### config.mk
export PLATFORM = ihp-sg13g2
export DESIGN_NAME = imm_gen_pipe
export DESIGN_NICKNAME = d
export VERILOG_FILES = /design/src/rtl/imm_gen_pipe_pkg.sv /design/src/rtl/imm_extract.sv /design/src/rtl/imm_gen_pipe.sv
export SDC_FILE = /design/constraint.sdc
export NUM_CORES = 1
export LEC_CHECK = 0
export BUFFER_PORTS_ARGS = -buffer_cell sg13g2_buf_4
export CAP_MARGIN = 10
export CORE_MARGIN = 25
export CORE_UTILIZATION = 39
export DETAILED_ROUTE_END_ITERATION = 7
export HOLD_SLACK_MARGIN = 0.15
export PLACE_DENSITY = 0.66
export SYNTH_ARGS = -nofsm -noshare
export SYNTH_HDL_FRONTEND = slang
export SYNTH_SLANG_ARGS = --single-unit
### constraint.sdc
create_clock -name clk -period 4.1 [get_ports clk]
set_input_delay 0 -clock clk [delete_from_list [all_inputs] [get_ports clk]]
set_output_delay 0 -clock clk [all_outputs]
set_load 0.005 [all_outputs]
### src/rtl/imm_gen_pipe_pkg.sv
// imm_gen_pipe_pkg: LEGv8 opcode patterns, immediate format codes and default widths.
package imm_gen_pipe_pkg;
  localparam int WORD_DEF = 64;
  localparam int INSTR_LEN_DEF = 32;
  typedef enum logic [2:0] {
    IMM_NONE  = 3'd0,
    IMM_SHAMT = 3'd1,
    IMM_ALU12 = 3'd2,
    IMM_D9    = 3'd3,
    IMM_CB19  = 3'd4,
    IMM_B26   = 3'd5,
    IMM_MOV16 = 3'd6,
    IMM_ZERO  = 3'd7
  } imm_kind_e;
  // op is instr[31:21]; MOV is the ORR-with-XZR register form
  function automatic imm_kind_e decode_kind(input logic [10:0] op);
    casez (op)
      11'b000101?????, 11'b100101?????: return IMM_B26;
      11'b01010100???, 11'b1011010????: return IMM_CB19;
      11'b1001000100?, 11'b1001001000?, 11'b1011001000?,
      11'b1101001000?, 11'b1101000100?, 11'b1111000100?: return IMM_ALU12;
      11'b11111000010, 11'b11111000000: return IMM_D9;
      11'b1101001101?: return IMM_SHAMT;
      11'b110100101??, 11'b111100101??: return IMM_MOV16;
      11'b10101010000: return IMM_ZERO;
      default: return IMM_NONE;
    endcase
  endfunction
endpackage

### src/rtl/imm_extract.sv
// imm_extract: combinational immediate extraction and format classification.
// Define IMM_SCALE_EN to scale branch offsets to bytes and shift MOVZ/MOVK by the hw field.
module imm_extract
  import imm_gen_pipe_pkg::*;
#(
  parameter int WORD = WORD_DEF,
  parameter int INSTR_LEN = INSTR_LEN_DEF
) (
  input  logic [INSTR_LEN-1:0] instr,
  output logic [WORD-1:0]      imm,
  output imm_kind_e            kind,
  output logic                 unknown
);
  logic [WORD-1:0] cb, br, mv;
  assign kind = decode_kind(instr[31:21]);
  assign unknown = kind == IMM_NONE;
`ifdef IMM_SCALE_EN
  logic [5:0] hw_sh;
  assign hw_sh = {instr[22:21], 4'b0000};
  assign cb = WORD'($signed(instr[23:5])) << 2;
  assign br = WORD'($signed(instr[25:0])) << 2;
  assign mv = int'(hw_sh) >= WORD ? '0 : WORD'(instr[20:5]) << hw_sh;
`else
  assign cb = WORD'($signed(instr[23:5]));
  assign br = WORD'($signed(instr[25:0]));
  assign mv = WORD'(instr[20:5]);
`endif
  assign imm = kind == IMM_SHAMT ? WORD'($signed(instr[15:10])) :
               kind == IMM_ALU12 ? WORD'($signed(instr[21:10])) :
               kind == IMM_D9    ? WORD'($signed(instr[20:12])) :
               kind == IMM_CB19  ? cb :
               kind == IMM_B26   ? br :
               kind == IMM_MOV16 ? mv :
               kind == IMM_ZERO  ? '0 : WORD'(instr);
endmodule

### src/rtl/imm_gen_pipe.sv
// imm_gen_pipe: registered immediate generator with a one-entry skid buffer and unknown-opcode counter.
// Scaling of immediates follows IMM_SCALE_EN through imm_extract.
module imm_gen_pipe
  import imm_gen_pipe_pkg::*;
#(
  parameter int WORD = WORD_DEF,
  parameter int INSTR_LEN = INSTR_LEN_DEF,
  parameter int TAG_W = 64
) (
  input  logic                 clk,
  input  logic                 reset_n,
  input  logic                 in_valid,
  output logic                 in_ready,
  input  logic [INSTR_LEN-1:0] in_instr,
  input  logic [TAG_W-1:0]     in_tag,
  output logic                 out_valid,
  input  logic                 out_ready,
  output logic [WORD-1:0]      out_imm,
  output logic [2:0]           out_kind,
  output logic [TAG_W-1:0]     out_tag,
  output logic [15:0]          unk_cnt
);
  if (INSTR_LEN != 32 || WORD < 32) begin : g_bad_param
    $error("imm_gen_pipe: INSTR_LEN must be 32 and WORD at least 32");
  end
  logic [WORD-1:0] x_imm, skid_imm;
  imm_kind_e x_kind;
  logic x_unk, skid_full, accept, load;
  logic [2:0] skid_kind;
  logic [TAG_W-1:0] skid_tag;
  imm_extract #(.WORD(WORD), .INSTR_LEN(INSTR_LEN)) u_extract (
    .instr(in_instr), .imm(x_imm), .kind(x_kind), .unknown(x_unk)
  );
  // in_ready comes straight from a flop, so out_ready never reaches it combinationally
  assign in_ready = !skid_full;
  assign accept = in_valid & in_ready;
  assign load = !out_valid | out_ready;
  always_ff @(posedge clk or negedge reset_n) begin
    if (!reset_n) begin
      out_valid <= 1'b0;
      out_imm   <= '0;
      out_kind  <= IMM_NONE;
      out_tag   <= '0;
      skid_full <= 1'b0;
      skid_imm  <= '0;
      skid_kind <= IMM_NONE;
      skid_tag  <= '0;
      unk_cnt   <= '0;
    end else begin
      if (load) begin
        out_valid <= skid_full | accept;
        skid_full <= 1'b0;
        if (skid_full) begin
          out_imm  <= skid_imm;
          out_kind <= skid_kind;
          out_tag  <= skid_tag;
        end else if (accept) begin
          out_imm  <= x_imm;
          out_kind <= x_kind;
          out_tag  <= in_tag;
        end
      end else if (accept) begin
        skid_full <= 1'b1;
        skid_imm  <= x_imm;
        skid_kind <= x_kind;
        skid_tag  <= in_tag;
      end
      if (accept && x_unk && unk_cnt != 16'hFFFF) unk_cnt <= unk_cnt + 16'd1;
    end
  end
endmodule

==> After elaboration in Yosys (flattened, before gate mapping) <==
Cells that the tools add are included.
{ "word_totals": {"ff_bits": 280, "wordCells": 68, "in_bits": 100, "out_inout_bits": 149} }
{ "classes": {"n_eq_ne": 24, "reduce_logical": 14, "bitwise": 4, "add_sub_neg": 1, "mux": 16} }
{ "op_table": {"columns": ["op", "count"], "rows": [
  ["64-bit 2-to-1 mux", 10],
  ["10-bit equality test (second input constant)", 7],
  ["11-bit equality test (second input constant)", 3],
  ["32-bit 2-to-1 mux", 1],
  ["3-bit case mux with 7 select lines", 1],
  ["9-bit equality test (second input constant)", 2],
  ["16-bit by 1-bit adder with 16-bit output (second input constant)", 1],
  ["16-bit inequality test (second input constant)", 1],
  ["3-bit equality test (second input constant)", 4],
  ["8-bit by 7-bit equality test with 1-bit output (second input constant)", 1],
  ["2-bit OR reduction", 4],
  ["7-bit equality test (second input constant)", 1],
  ["3-bit by 2-bit equality test with 1-bit output (second input constant)", 2],
  ["6-bit by 3-bit equality test with 1-bit output (second input constant)", 1],
  ["6-bit equality test (second input constant)", 1],
  ["3-bit 2-to-1 mux", 2],
  ["6-bit OR reduction", 1],
  ["2-bit AND reduction", 2],
  ["2-bit nonzero test", 2],
  ["3-bit by 1-bit equality test with 1-bit output (second input constant)", 1],
  ["3-bit zero test", 1],
  ["1-bit logical AND", 2],
  ["1-bit zero test", 2],
  ["1-bit 2-to-1 mux", 2],
  ["other kinds (3)", 4]
]} }

==> Longest topological paths before layout <==
Gate-level depths: netlist of run 1.
{ "depth": {"ltp_word": 13, "ltp_mapped": 12, "depth_no_buf": 7} }

==> Hierarchy <==
A second synthesis of run 1 with hierarchy kept.
{ "hier_totals": {"hier_cells": 1297, "area_unflattened_um2": 24085.4} }
{ "modules_own_cells": {"columns": ["mod", "cells_each", "area_each_um2", "seq_area_each_um2", "instances"], "rows": [
  ["imm_gen_pipe", 1088, 22014.1, 13716.9, 1],
  ["imm_extract", 209, 2071.3, 0.0, 1]
]} }

==> Least setup slack after synthesis of run 1 <==
No wires, ideal clock.
{ "synth_timing": {"kind": "in2reg", "from": "input in_instr[28]", "to": "register unk_cnt[11]", "slack_ns": 2.808, "arrival_time_ns": 1.169, "required_time_ns": 3.977, "path_buffers": 1, "setup_ns": 0.123, "cell_stages": 8, "path_cell_list": "buf_8 nor2b_2 a221oi_1 or4_2 nand3_1 nor4_2 nand4_1 xnor2_1"} }
{ "synth_via": {"elab_chain_cells": 6, "elab_cells_between_ends": 25, "classes_between": "eq/ne: 16; mux: 1; reduce/logical: 8"} }
{ "synth_rtl": {"columns": ["element", "line", "rtl"], "rows": [
  ["start, declared", "imm_gen_pipe.sv:14", "input logic [INSTR_LEN-1:0] in_instr,"],
  ["10-bit equality test, or another cell as far along", "imm_gen_pipe_pkg.sv:17", "casez (op)"],
  ["6-bit OR reduction or 2-bit OR reduction (tied branches)", "imm_gen_pipe_pkg.sv:17", null],
  ["3-bit case mux with 7 select lines (*)", "imm_gen_pipe_pkg.sv:17", null],
  ["3-bit zero test (*)", "imm_extract.sv:16", "assign unknown = kind == IMM_NONE;"],
  ["1-bit logical AND (*) (2 in series)", "imm_gen_pipe.sv:68", "if (accept && x_unk && unk_cnt != 16'hFFFF) unk_cnt <= unk_cnt + 16'd1;"],
  ["end signal, assigned", "imm_gen_pipe.sv:68", null],
  ["end, declared", "imm_gen_pipe.sv:21", "output logic [15:0] unk_cnt"]
]} }
Every way passes the cells marked *; elsewhere a longest branch is shown, timed or not.
A chain may end at the register's enable or synchronous reset.

==> Worst setup path in the final report of run 1 <==
{ "layout_timing": {"from": "input in_instr[31]", "to": "register skid_imm[0]"} }
{ "layout_via": {"elab_chain_cells": 11, "elab_cells_between_ends": 36, "classes_between": "eq/ne: 23; mux: 8; reduce/logical: 5"} }
{ "layout_rtl": {"columns": ["element", "line", "rtl"], "rows": [
  ["10-bit equality test, or another cell as far along", "imm_gen_pipe_pkg.sv:17", null],
  ["6-bit OR reduction or 2-bit OR reduction (tied branches)", "imm_gen_pipe_pkg.sv:17", null],
  ["3-bit case mux with 7 select lines (*)", "imm_gen_pipe_pkg.sv:17", null],
  ["3-bit equality test", "imm_extract.sv:34", "kind == IMM_ZERO ? '0 : WORD'(instr);"],
  ["32-bit 2-to-1 mux", "imm_extract.sv:34", null],
  ["64-bit 2-to-1 mux", "imm_extract.sv:33", "kind == IMM_MOV16 ? mv :"],
  ["64-bit 2-to-1 mux", "imm_extract.sv:32", "kind == IMM_B26 ? br :"],
  ["64-bit 2-to-1 mux", "imm_extract.sv:31", "kind == IMM_CB19 ? cb :"],
  ["64-bit 2-to-1 mux", "imm_extract.sv:30", "kind == IMM_D9 ? WORD'($signed(instr[20:12])) :"],
  ["64-bit 2-to-1 mux", "imm_extract.sv:29", "kind == IMM_ALU12 ? WORD'($signed(instr[21:10])) :"],
  ["64-bit 2-to-1 mux (*)", "imm_extract.sv:28", "assign imm = kind == IMM_SHAMT ? WORD'($signed(instr[15:10])) :"],
  ["end signal, assigned", "imm_gen_pipe.sv:64", "skid_imm <= x_imm;"],
  ["end, declared", "imm_gen_pipe.sv:26", "logic [WORD-1:0] x_imm, skid_imm;"]
]} }
Marks and branches as above.

==> results.yml, run 1 <==
run_status:
  outcome: "finished clean"
timing:
  fin_setup_tns_ns: 0
  worst-slew-pin-transition_ns: 0.440
  fmax_mhz: 448
  finalSetupViolations: 0
  maxSlewHeadroom_pct: 82.4
  drv_fanout: 0
  fin_skew_ns: 0.00702
  period_share_pct: 54.4
  slew_violations: 0
  finalHoldViolations: 0
  whs_ns: 0.209
  rsz0062_at_grt: "no"
  min_period_ns: 2.23
clocking:
  cts_tree: "built"
  clock_latency_ns: 0.31
  clk_pin_slew_worst_paths_ns: 0.03
  cts_buffers: 33
  clockRootBuffer: "buf_8"
  cts.path.max_buffers: 3
  cts.sinks: 218
  post-cts-setup-buffer-count: 0
  htree_levels: 2
setup_path:
  worstPathRequired_ns: 4.29
  cp_max_fo: 7
  cp-start-kind: "input port"
  end_kind: "flop"
  critPathKind: "in2reg"
  crit_arrival_ns: 2.42
synthesis:
  synth-seq-cells: 218
  postSynthAreaPerCell_um2: 17.3
  syn_nets: 1216
  yosysWarnings: 1
  yosysUniqueCellTypes: 34
  syn_area_mm2: 0.0194
  synth-seq-area-share_pct: 55.2
  syn_inst: 1116
finish:
  final_core_util_pct: 53.5
  final_cell_mix: "248 x buf_4, 218 x dfrbpq_1, 143 x nand2_1, 140 x buf_1, 118 x o21ai_1"
  drive_gt1_share_pct: 19.3
  final_nets: 1616
  area_growth_pct: 34.6
  stdcell_area_mm2: 0.0261
  antenna_cells: 0
  layout_commonest_cell: "buf_4"
routing:
  drtIter0Drc: 477
  via_count: 9250
  ant_nets: 0
  wl_metal4_um: 981
  remaining_drc_errors: 0
  drt-pass1-iter-count: 4
  dr_wl_metal3_um: 22100
  wl_per_cell_um: 31.2
  vias_per_cell: 6.11
  route.layer.metal2.wl_um: 24100
  routed_wl_um: 47200
global_route:
  overflow: 0
  grt_pass1_vias: 9832
  grt_usage_pct: 8.20
  grt_max_degree: 9
  grt_pass1_wl_um: 71000
  antenna_found_initial: 0
placement:
  dp_hpwl_um: 37400
  numPortBuffers: 248
  dpl_cell_area_mm2: 0.0230
  routabilityCongestion: 0.543
power_and_ir_drop:
  p_leak_nw: 1640
  power_density_mw_per_mm2: 242
  ir_worst_vdd_mv: 3.65
floorplanning:
  core_mm2: 0.0487
  initial_utilization_pct: 39.7
  dieWidth_um: 273
  tapCellCount: 0
  num_io_pins: 249
  dieHeight_um: 273
  dieArea_mm2: 0.0744
  rows: 58
job:
  drv_cap: 0
min_path:
  hold_class: "in2reg"
==> where the power goes <==
part | switching, mW | total (mW) | internal, mW
clock | 0.617 | 1.73 | 1.11
sequential | 0.162 | 3.59 | 3.43
combinational | 0.417 | 0.990 | 0.573
total | 1.20 | 6.31 | 5.11
==> metrics by stage <==
step,cells,setup WS [ns],total power [mW]
after floorplan,1116,2.81,3.97
final,1515,1.87,6.31
after global placement,1382,2.32,4.53
after global routing,1515,1.77,6.54
after CTS,1515,1.97,6.34
after detailed placement,1382,2.26,4.55
==> Yosys cell counts <==
cell type | number | area, um2
nor4_2 | 6 | 131
a21oi_2 | 1 | 14.5
xor2_1 | 2 | 29.0
a221oi_1 | 17 | 247
or4_1 | 2 | 29.0
buf_4 | 1 | 14.5
nor4_1 | 3 | 32.7
inv_1 | 34 | 185
and3_1 | 9 | 114
and2_1 | 79 | 717
nor2b_1 | 3 | 27.2
nor2b_2 | 1 | 12.7
or3_1 | 2 | 25.4
and4_1 | 1 | 14.5
nor2_1 | 34 | 247
nand4_1 | 17 | 185
or4_2 | 1 | 16.3
a22oi_1 | 18 | 195
nand3_1 | 50 | 454
nor3_2 | 2 | 32.7
buf_1 | 106 | 769
mux2_1 | 75 | 1360
buf_8 | 3 | 70.8
buf_2 | 12 | 109
dfrbpq_1 | 218 | 10700
nor3_1 | 4 | 36.3
o21ai_1 | 118 | 1070
xnor2_1 | 11 | 160
nand2b_1 | 13 | 118
nand3b_1 | 3 | 38.1
a21o_1 | 8 | 102
nand2_1 | 143 | 1040
a21oi_1 | 115 | 1040
or2_1 | 4 | 36.3
==> sequential cells by signal, summed over array words and instances, names as in the netlist <==
name and count:
out_tag 64, skid_tag 64, out_imm 33, skid_imm 33, unk_cnt 16, out_kind 3
skid_kind 3, out_valid 1, skid_full 1
==> path summary, 6_finish.rpt <==
kind,from,to,slack (ns),cells after the start
max,in_instr[31],skid_imm[0],1.87,12
min,in_instr[23],out_kind[1],0.21,5
max reg2reg,out_valid,out_imm[1],2.08,8
min reg2reg,skid_kind[0],skid_kind[0],0.28,2
max in group asynchronous,reset_n,out_imm[9],2.54,7
min in group asynchronous,reset_n,out_tag[42],0.28,2
==> metal layers <==
metal	vias to the layer above	GRT usage, %	share of wire, %
Metal5	-	0	0
Metal3	167	13.7	47
Metal1	4790	-	-
Metal2	4293	19.6	51
Metal4	0	0.0989	2.1
==> cell type report <==
cell class | count | area, um2
fillers | 2623 | 22700
repair buffers | 487 | 6230
clock buffers | 34 | 1430
flip-flops and latches | 218 | 10700
inverters | 34 | 185
multi-input cells | 742 | 7530
==> worst max-delay path: stages <==
cell	delay, ns
dlygate4sd3_1	0.35
buf_4	0.11
nand2b_1	0.12
nor4_2	0.27
nand2_1	0.24
buf_1	0.20
nand3_1	0.08
a21oi_1	0.07
dlygate4sd3_1	0.39
a21oi_1	0.12
o21ai_1	0.08
dlygate4sd3_1	0.39
==> cell families (layout without fill, tap and decap cells) <==
family                 Yosys count  after routing  share of synthesized area (%)
multiplexers                    75             75                           7.03
XOR/XNOR                        13             13                          0.975
AO/OA/AOI/OAI                  277            277                           13.8
flip-flops                     218            218                           55.2
AND/OR/NAND/NOR                377            377                           17.1
buffers and inverters          156            555                           5.93
==> what timing repair did <==
item	4_1_cts	5_1_grt
resized for setup	0	0
hold buffers	99	0
endpoints found under the setup margin	0	0
endpoints found under the hold margin	193	0
No activity file was read; power rests on OpenSTA's default activity.
==> inputs of run 2 (changes only) <==
--- a/config.mk
+++ b/config.mk
@@ -11,7 +11,7 @@
 export CORE_UTILIZATION = 39
 export DETAILED_ROUTE_END_ITERATION = 7
 export HOLD_SLACK_MARGIN = 0.15
-export PLACE_DENSITY = 0.66
+export PLACE_DENSITY = 0.68
 export SYNTH_ARGS = -nofsm -noshare
 export SYNTH_HDL_FRONTEND = slang
 export SYNTH_SLANG_ARGS = --single-unit
==> constraint.sdc (replaced) <==
create_clock -name clk -period 1.84 [get_ports clk]
set_input_delay 0 -clock clk [delete_from_list [all_inputs] [get_ports clk]]
set_output_delay 0 -clock clk [all_outputs]
set_load 0.005 [all_outputs]
==> run 2 against run 1 <==
  * First-iteration DRC count grew 9.0%
  * Power grew 120%
  * Final cell count is 1.7% higher
  * Register-to-register slack got worse by 1.9 ns
  * Critical path depth fell by 1
  * Via count up 2.0%
  * Flip-flop and latch count stayed put
  * Utilization up 0.51 points
  * Die area did not move
  * Clock-buffer cell count unchanged
  * Clock power is 120% higher
  * Worst hold slack lost 0.021 ns
  * Largest cell class unchanged
==> results.yml, run 2 (same netlist as run 1, synthesis figures left out) <==
routing:
  wl_metal4_um: 1150
  remaining_drc_errors: 0
  dr_wl_metal3_um: 22200
  via_count: 9431
  drt-pass1-iter-count: 4
  route.layer.metal2.wl_um: 25200
  drtIter0Drc: 520
  wl_per_cell_um: 31.6
  routed_wl_um: 48600
  vias_per_cell: 6.12
  ant_nets: 0
setup_path:
  r2r_start: "skid_full"
  crit_arrival_ns: 1.98
  end_kind: "flop"
  cp_max_fo: 8
  cp-start-kind: "input port"
  r2r_cells: 8
  worstPathRequired_ns: 2.02
  rr_endpoint: "skid_imm[0]"
  critPathKind: "in2reg"
  r2r_slack_ns: 0.14
power_and_ir_drop:
  switchingPower_mw: 2.67
  clockPowerShare_pct: 27.2
  power_frac_seq_pct: 56.9
  netSwitchingFraction_pct: 19.0
  intPower_mw: 11.4
  p_leak_nw: 1640
  power_frac_comb_pct: 16.0
  power_density_mw_per_mm2: 535
  ir_worst_vdd_mv: 9.83
placement:
  dp_hpwl_um: 38000
  numPortBuffers: 248
  routabilityCongestion: 0.545
timing:
  fmax_mhz: 554
  min_period_ns: 1.81
  drv_fanout: 0
  period_share_pct: 98.2
  finalHoldViolations: 0
  worst-slew-pin-transition_ns: 0.462
  fin_skew_ns: 0.00761
  finalSetupViolations: 0
  maxSlewHeadroom_pct: 81.6
  whs_ns: 0.188
  slew_violations: 0
run_status:
  outcome: "finished clean"
clocking:
  cts.path.max_buffers: 3
  clock_latency_ns: 0.30
  clk_pin_slew_worst_paths_ns: 0.03
  cts.sinks: 218
  clockRootBuffer: "buf_8"
  cts_tree: "built"
  cts_buffers: 33
  htree_levels: 2
finish:
  final_cell_mix: "249 x buf_4, 218 x dfrbpq_1, 151 x buf_1, 141 x nand2_1, 118 x o21ai_1"
  num-fill-cells: 2571
  area_growth_pct: 35.9
  layout_commonest_cell: "buf_4"
  final_core_util_pct: 54.0
  antenna_cells: 0
  largest_registers: "out_tag x64, skid_tag x64"
  final_nets: 1641
  drive_gt1_share_pct: 20.1
floorplanning:
  dieWidth_um: 273
  rows: 58
  dieArea_mm2: 0.0744
  tapCellCount: 0
  num_io_pins: 249
  core_mm2: 0.0487
  initial_utilization_pct: 39.7
  dieHeight_um: 273
min_path:
  hold_end: "skid_kind[2]"
  min-delay-start: "in_instr[29]"
  hold_class: "in2reg"
  hold-path-cell-count: 5
global_route:
  grt_usage_pct: 8.38
  overflow: 0
  grt_pass1_vias: 9881
  grt_max_degree: 9
  antenna_found_initial: 0
  grt_pass1_wl_um: 72300
job:
  drv_cap: 0
## run 2: area by class of cell
type | instances | area (um2) | share of cell area [%]
flip-flops and latches | 218 | 10700 | 40.6
multi-input cells | 742 | 7540 | 28.7
repair buffers | 512 | 6470 | 24.6
clock buffers | 34 | 1430 | 5.45
inverters | 34 | 185 | 0.704
## run 2: metrics by stage
step / power [mW] / TNS [ns] / worst slack [ns] / instances / cell area (um2)
2_1_floorplan: 8.85 / 0 / 0.548 / 1116 / 19400
4_1_cts: 14.2 / 0 / 0.0727 / 1533 / 26200
5_1_grt: 14.6 / -0.0113 / -0.0113 / 1540 / 26300
3_3_place_gp: 10.1 / 0 / 0.229 / 1399 / 23200
3_5_place_dp: 10.2 / 0 / 0.157 / 1399 / 23200
6_report: 14.1 / 0 / 0.0335 / 1540 / 26300
## run 2: worst max path at each step
stage                 start     endpoint  slack, ns
2_1_floorplan  in_instr[28]  unk_cnt[11]       0.55
3_3_place_gp      skid_full  unk_cnt[11]       0.23
3_5_place_dp      skid_full  unk_cnt[11]       0.16
4_1_cts           skid_full  skid_imm[0]       0.07
5_1_grt        in_instr[29]  skid_imm[0]      -0.01
6_report       in_instr[29]  skid_imm[0]       0.03
## run 2: power groups by stage
stage	registers [mW]	logic, mW	clock network (mW)
finish	8.01	2.25	3.83
global route	8.08	2.47	4.04
CTS	8.01	2.27	3.87
detailed placement	8.06	2.10	0
global placement	8.03	2.08	0
floorplan	7.96	0.891	0
## run 2: metal layers
layer	vias up	share of wire, %	track usage [%]
Metal1	4835	-	-
Metal3	196	46	13.7
Metal4	5	2.4	0.0175
Metal2	4395	52	20.4
Metal5	-	0.045	0
## run 2: repair_timing
action / in CTS / in global routing
hold buffers: 100 / 0
endpoints found under the hold margin: 202 / 0
setup buffers: 0 / 7
resized for setup: 0 / 4
endpoints found under the setup margin: 0 / 2
## run 2: worst max-delay path: stages
cell and delay, ns:
buf_4 0.09, inv_1 0.06, nor4_2 0.27, and2_1 0.20, buf_1 0.14, buf_1 0.18
a21oi_1 0.06, dlygate4sd3_1 0.39, a21oi_1 0.12, o21ai_1 0.07, dlygate4sd3_1 0.39
==> inputs of run 3 (changes only) <==
--- a/config.mk
+++ b/config.mk
@@ -9,9 +9,11 @@
 export CAP_MARGIN = 10
 export CORE_MARGIN = 25
 export CORE_UTILIZATION = 39
+export CTS_CLUSTER_SIZE = 4
 export DETAILED_ROUTE_END_ITERATION = 7
 export HOLD_SLACK_MARGIN = 0.15
 export PLACE_DENSITY = 0.68
+export RECOVER_POWER = 25
 export SYNTH_ARGS = -nofsm -noshare
 export SYNTH_HDL_FRONTEND = slang
 export SYNTH_SLANG_ARGS = --single-unit
==> run 3 against run 2 <==
  * Via count up 2.6%
  * Design area increased by 4.4%
  * Global-route usage grew 0.37 points
  * Sequential share of layout area down 1.7 points
  * Final cell count rose by 2.2%
  * Utilization increased by 2.4 points
  * Critical path depth is the same
  * Maximum frequency up 0.45%
  * Critical endpoint unchanged
  * Largest cell class unchanged
==> results.yml, run 3 (same netlist as run 1, synthesis figures left out) <==
setup_path:
  crit_arrival_ns: 2.01
  worstPathRequired_ns: 2.05
  r2r_slack_ns: 0.12
  r2r_start: "skid_full"
  cp-start-kind: "input port"
  end_kind: "flop"
  rr_endpoint: "skid_imm[19]"
  r2r_cells: 9
  cp_max_fo: 8
  critPathKind: "in2reg"
timing:
  fin_ws_ns: 0.0416
  period_share_pct: 97.7
  worst-slew-pin-transition_ns: 0.336
  fin_skew_ns: 0.0101
  maxSlewHeadroom_pct: 86.6
  fin_setup_tns_ns: 0
  fmax_mhz: 556
  rsz0062_at_grt: "yes"
  finalHoldViolations: 0
  finalSetupViolations: 0
  drv_fanout: 0
  slew_violations: 0
  min_period_ns: 1.80
floorplanning:
  initial_utilization_pct: 39.7
  rows: 58
  dieWidth_um: 273
  core_mm2: 0.0487
  dieHeight_um: 273
  tapCellCount: 0
  num_io_pins: 249
  dieArea_mm2: 0.0744
run_status:
  outcome: "finished clean"
clocking:
  cts_buffers: 64
  cts.sinks: 218
  clk_pin_slew_worst_paths_ns: 0.02
  cts.path.max_buffers: 3
  cts_tree: "built"
  htree_levels: 3
  clockRootBuffer: "buf_8"
  clock_latency_ns: 0.34
placement:
  pre_cts_slack_ns: 0.157
  numPortBuffers: 248
  routabilityCongestion: 0.545
  dp_hpwl_um: 38000
  dpl_cell_area_mm2: 0.0232
min_path:
  hold-path-cell-count: 6
  hold_class: "in2reg"
  min-delay-start: "in_instr[22]"
  hold_end: "skid_imm[6]"
finish:
  area_growth_pct: 41.9
  final_cell_mix: "218 x dfrbpq_1, 183 x buf_1, 145 x buf_4, 142 x nand2_1, 118 x o21ai_1"
  final_core_util_pct: 56.4
  stdcell_area_mm2: 0.0275
  largest_registers: "out_tag x64, skid_tag x64"
  drive_gt1_share_pct: 15.0
  final_nets: 1674
  layout_commonest_cell: "dfrbpq_1"
  antenna_cells: 0
global_route:
  grt_max_degree: 9
  grt_pass1_vias: 10100
  antenna_found_initial: 0
  overflow: 0
  grt_usage_pct: 8.75
  grt_pass1_wl_um: 74800
routing:
  remaining_drc_errors: 0
  routed_wl_um: 50600
  ant_nets: 0
  wl_per_cell_um: 32.2
  vias_per_cell: 6.15
  drt-pass1-iter-count: 5
  via_count: 9676
  drtIter0Drc: 606
power_and_ir_drop:
  ir_worst_vdd_mv: 16.4
  power_density_mw_per_mm2: 609
  p_leak_nw: 1580
  power.total_mw: 16.7
job:
  drv_cap: 0
## run 3: changes by cell type in the layout (fill, tap and decap cells not counted), sizes merged
cell	before	now
dlygate4sd3	100	105
buf	446	402
dlygate4sd2	0	72
inv	34	35
## run 3: final cells by class
class	count	area, um2
fill	2506	21300
timing repair buffer	514	6290
clock buffer	65	2750
sequential	218	10700
multi-input combinational	742	7550
clock inverter	1	7.26
inverter	34	185
## run 3: metal layers
metal,part of all wire [%],routed length [um],global-route usage [%]
Metal5,0.11,56,0
Metal3,44,22500,13.9
Metal2,53,26600,21.8
Metal4,2.9,1480,0.169
## run 3: timing repair
item / in CTS / in global routing
setup buffers: 0 / 4
resized for setup: 0 / 6
setup endpoints to repair: 0 / 5
hold endpoints to repair: 215 / 0
hold buffers: 105 / 0
## run 3: worst max-delay path by stage
| stage | start | end | slack (ns) | cells after the start |
|---|---|---|---|---|
| final | in_instr[29] | skid_imm[0] | 0.04 | 11 |
| after global routing | in_instr[29] | skid_imm[0] | -0.005 | 11 |
| after CTS | skid_full | skid_imm[0] | 0.07 | 6 |
| after detailed placement | skid_full | unk_cnt[11] | 0.16 | 7 |
| after global placement | skid_full | unk_cnt[11] | 0.23 | 7 |
| after floorplan | in_instr[28] | unk_cnt[11] | 0.55 | 8 |
## run 3: per-stage QoR
step	instances	hold WS (ns)
final	1574	0.181
after global routing	1574	0.182
after CTS	1570	0.151
after detailed placement	1399	0.201
after global placement	1399	0.200
after floorplan	1116	0.0970
## run 3: power breakdown
group          total, mW  switching (mW)  internal, mW
Combinational       2.15           0.972          1.18
Clock               6.58            1.84          4.73
Sequential          7.99           0.337          7.65
Total               16.7            3.15          13.6
## run 3: critical path: stages
cell           delay (ns)
buf_4                0.09
inv_1                0.06
nor4_2               0.29
and2_1               0.21
buf_1                0.15
buf_1                0.18
a21oi_1              0.06
dlygate4sd3_1        0.39
a21oi_1              0.12
o21ai_1              0.07
dlygate4sd3_1        0.39
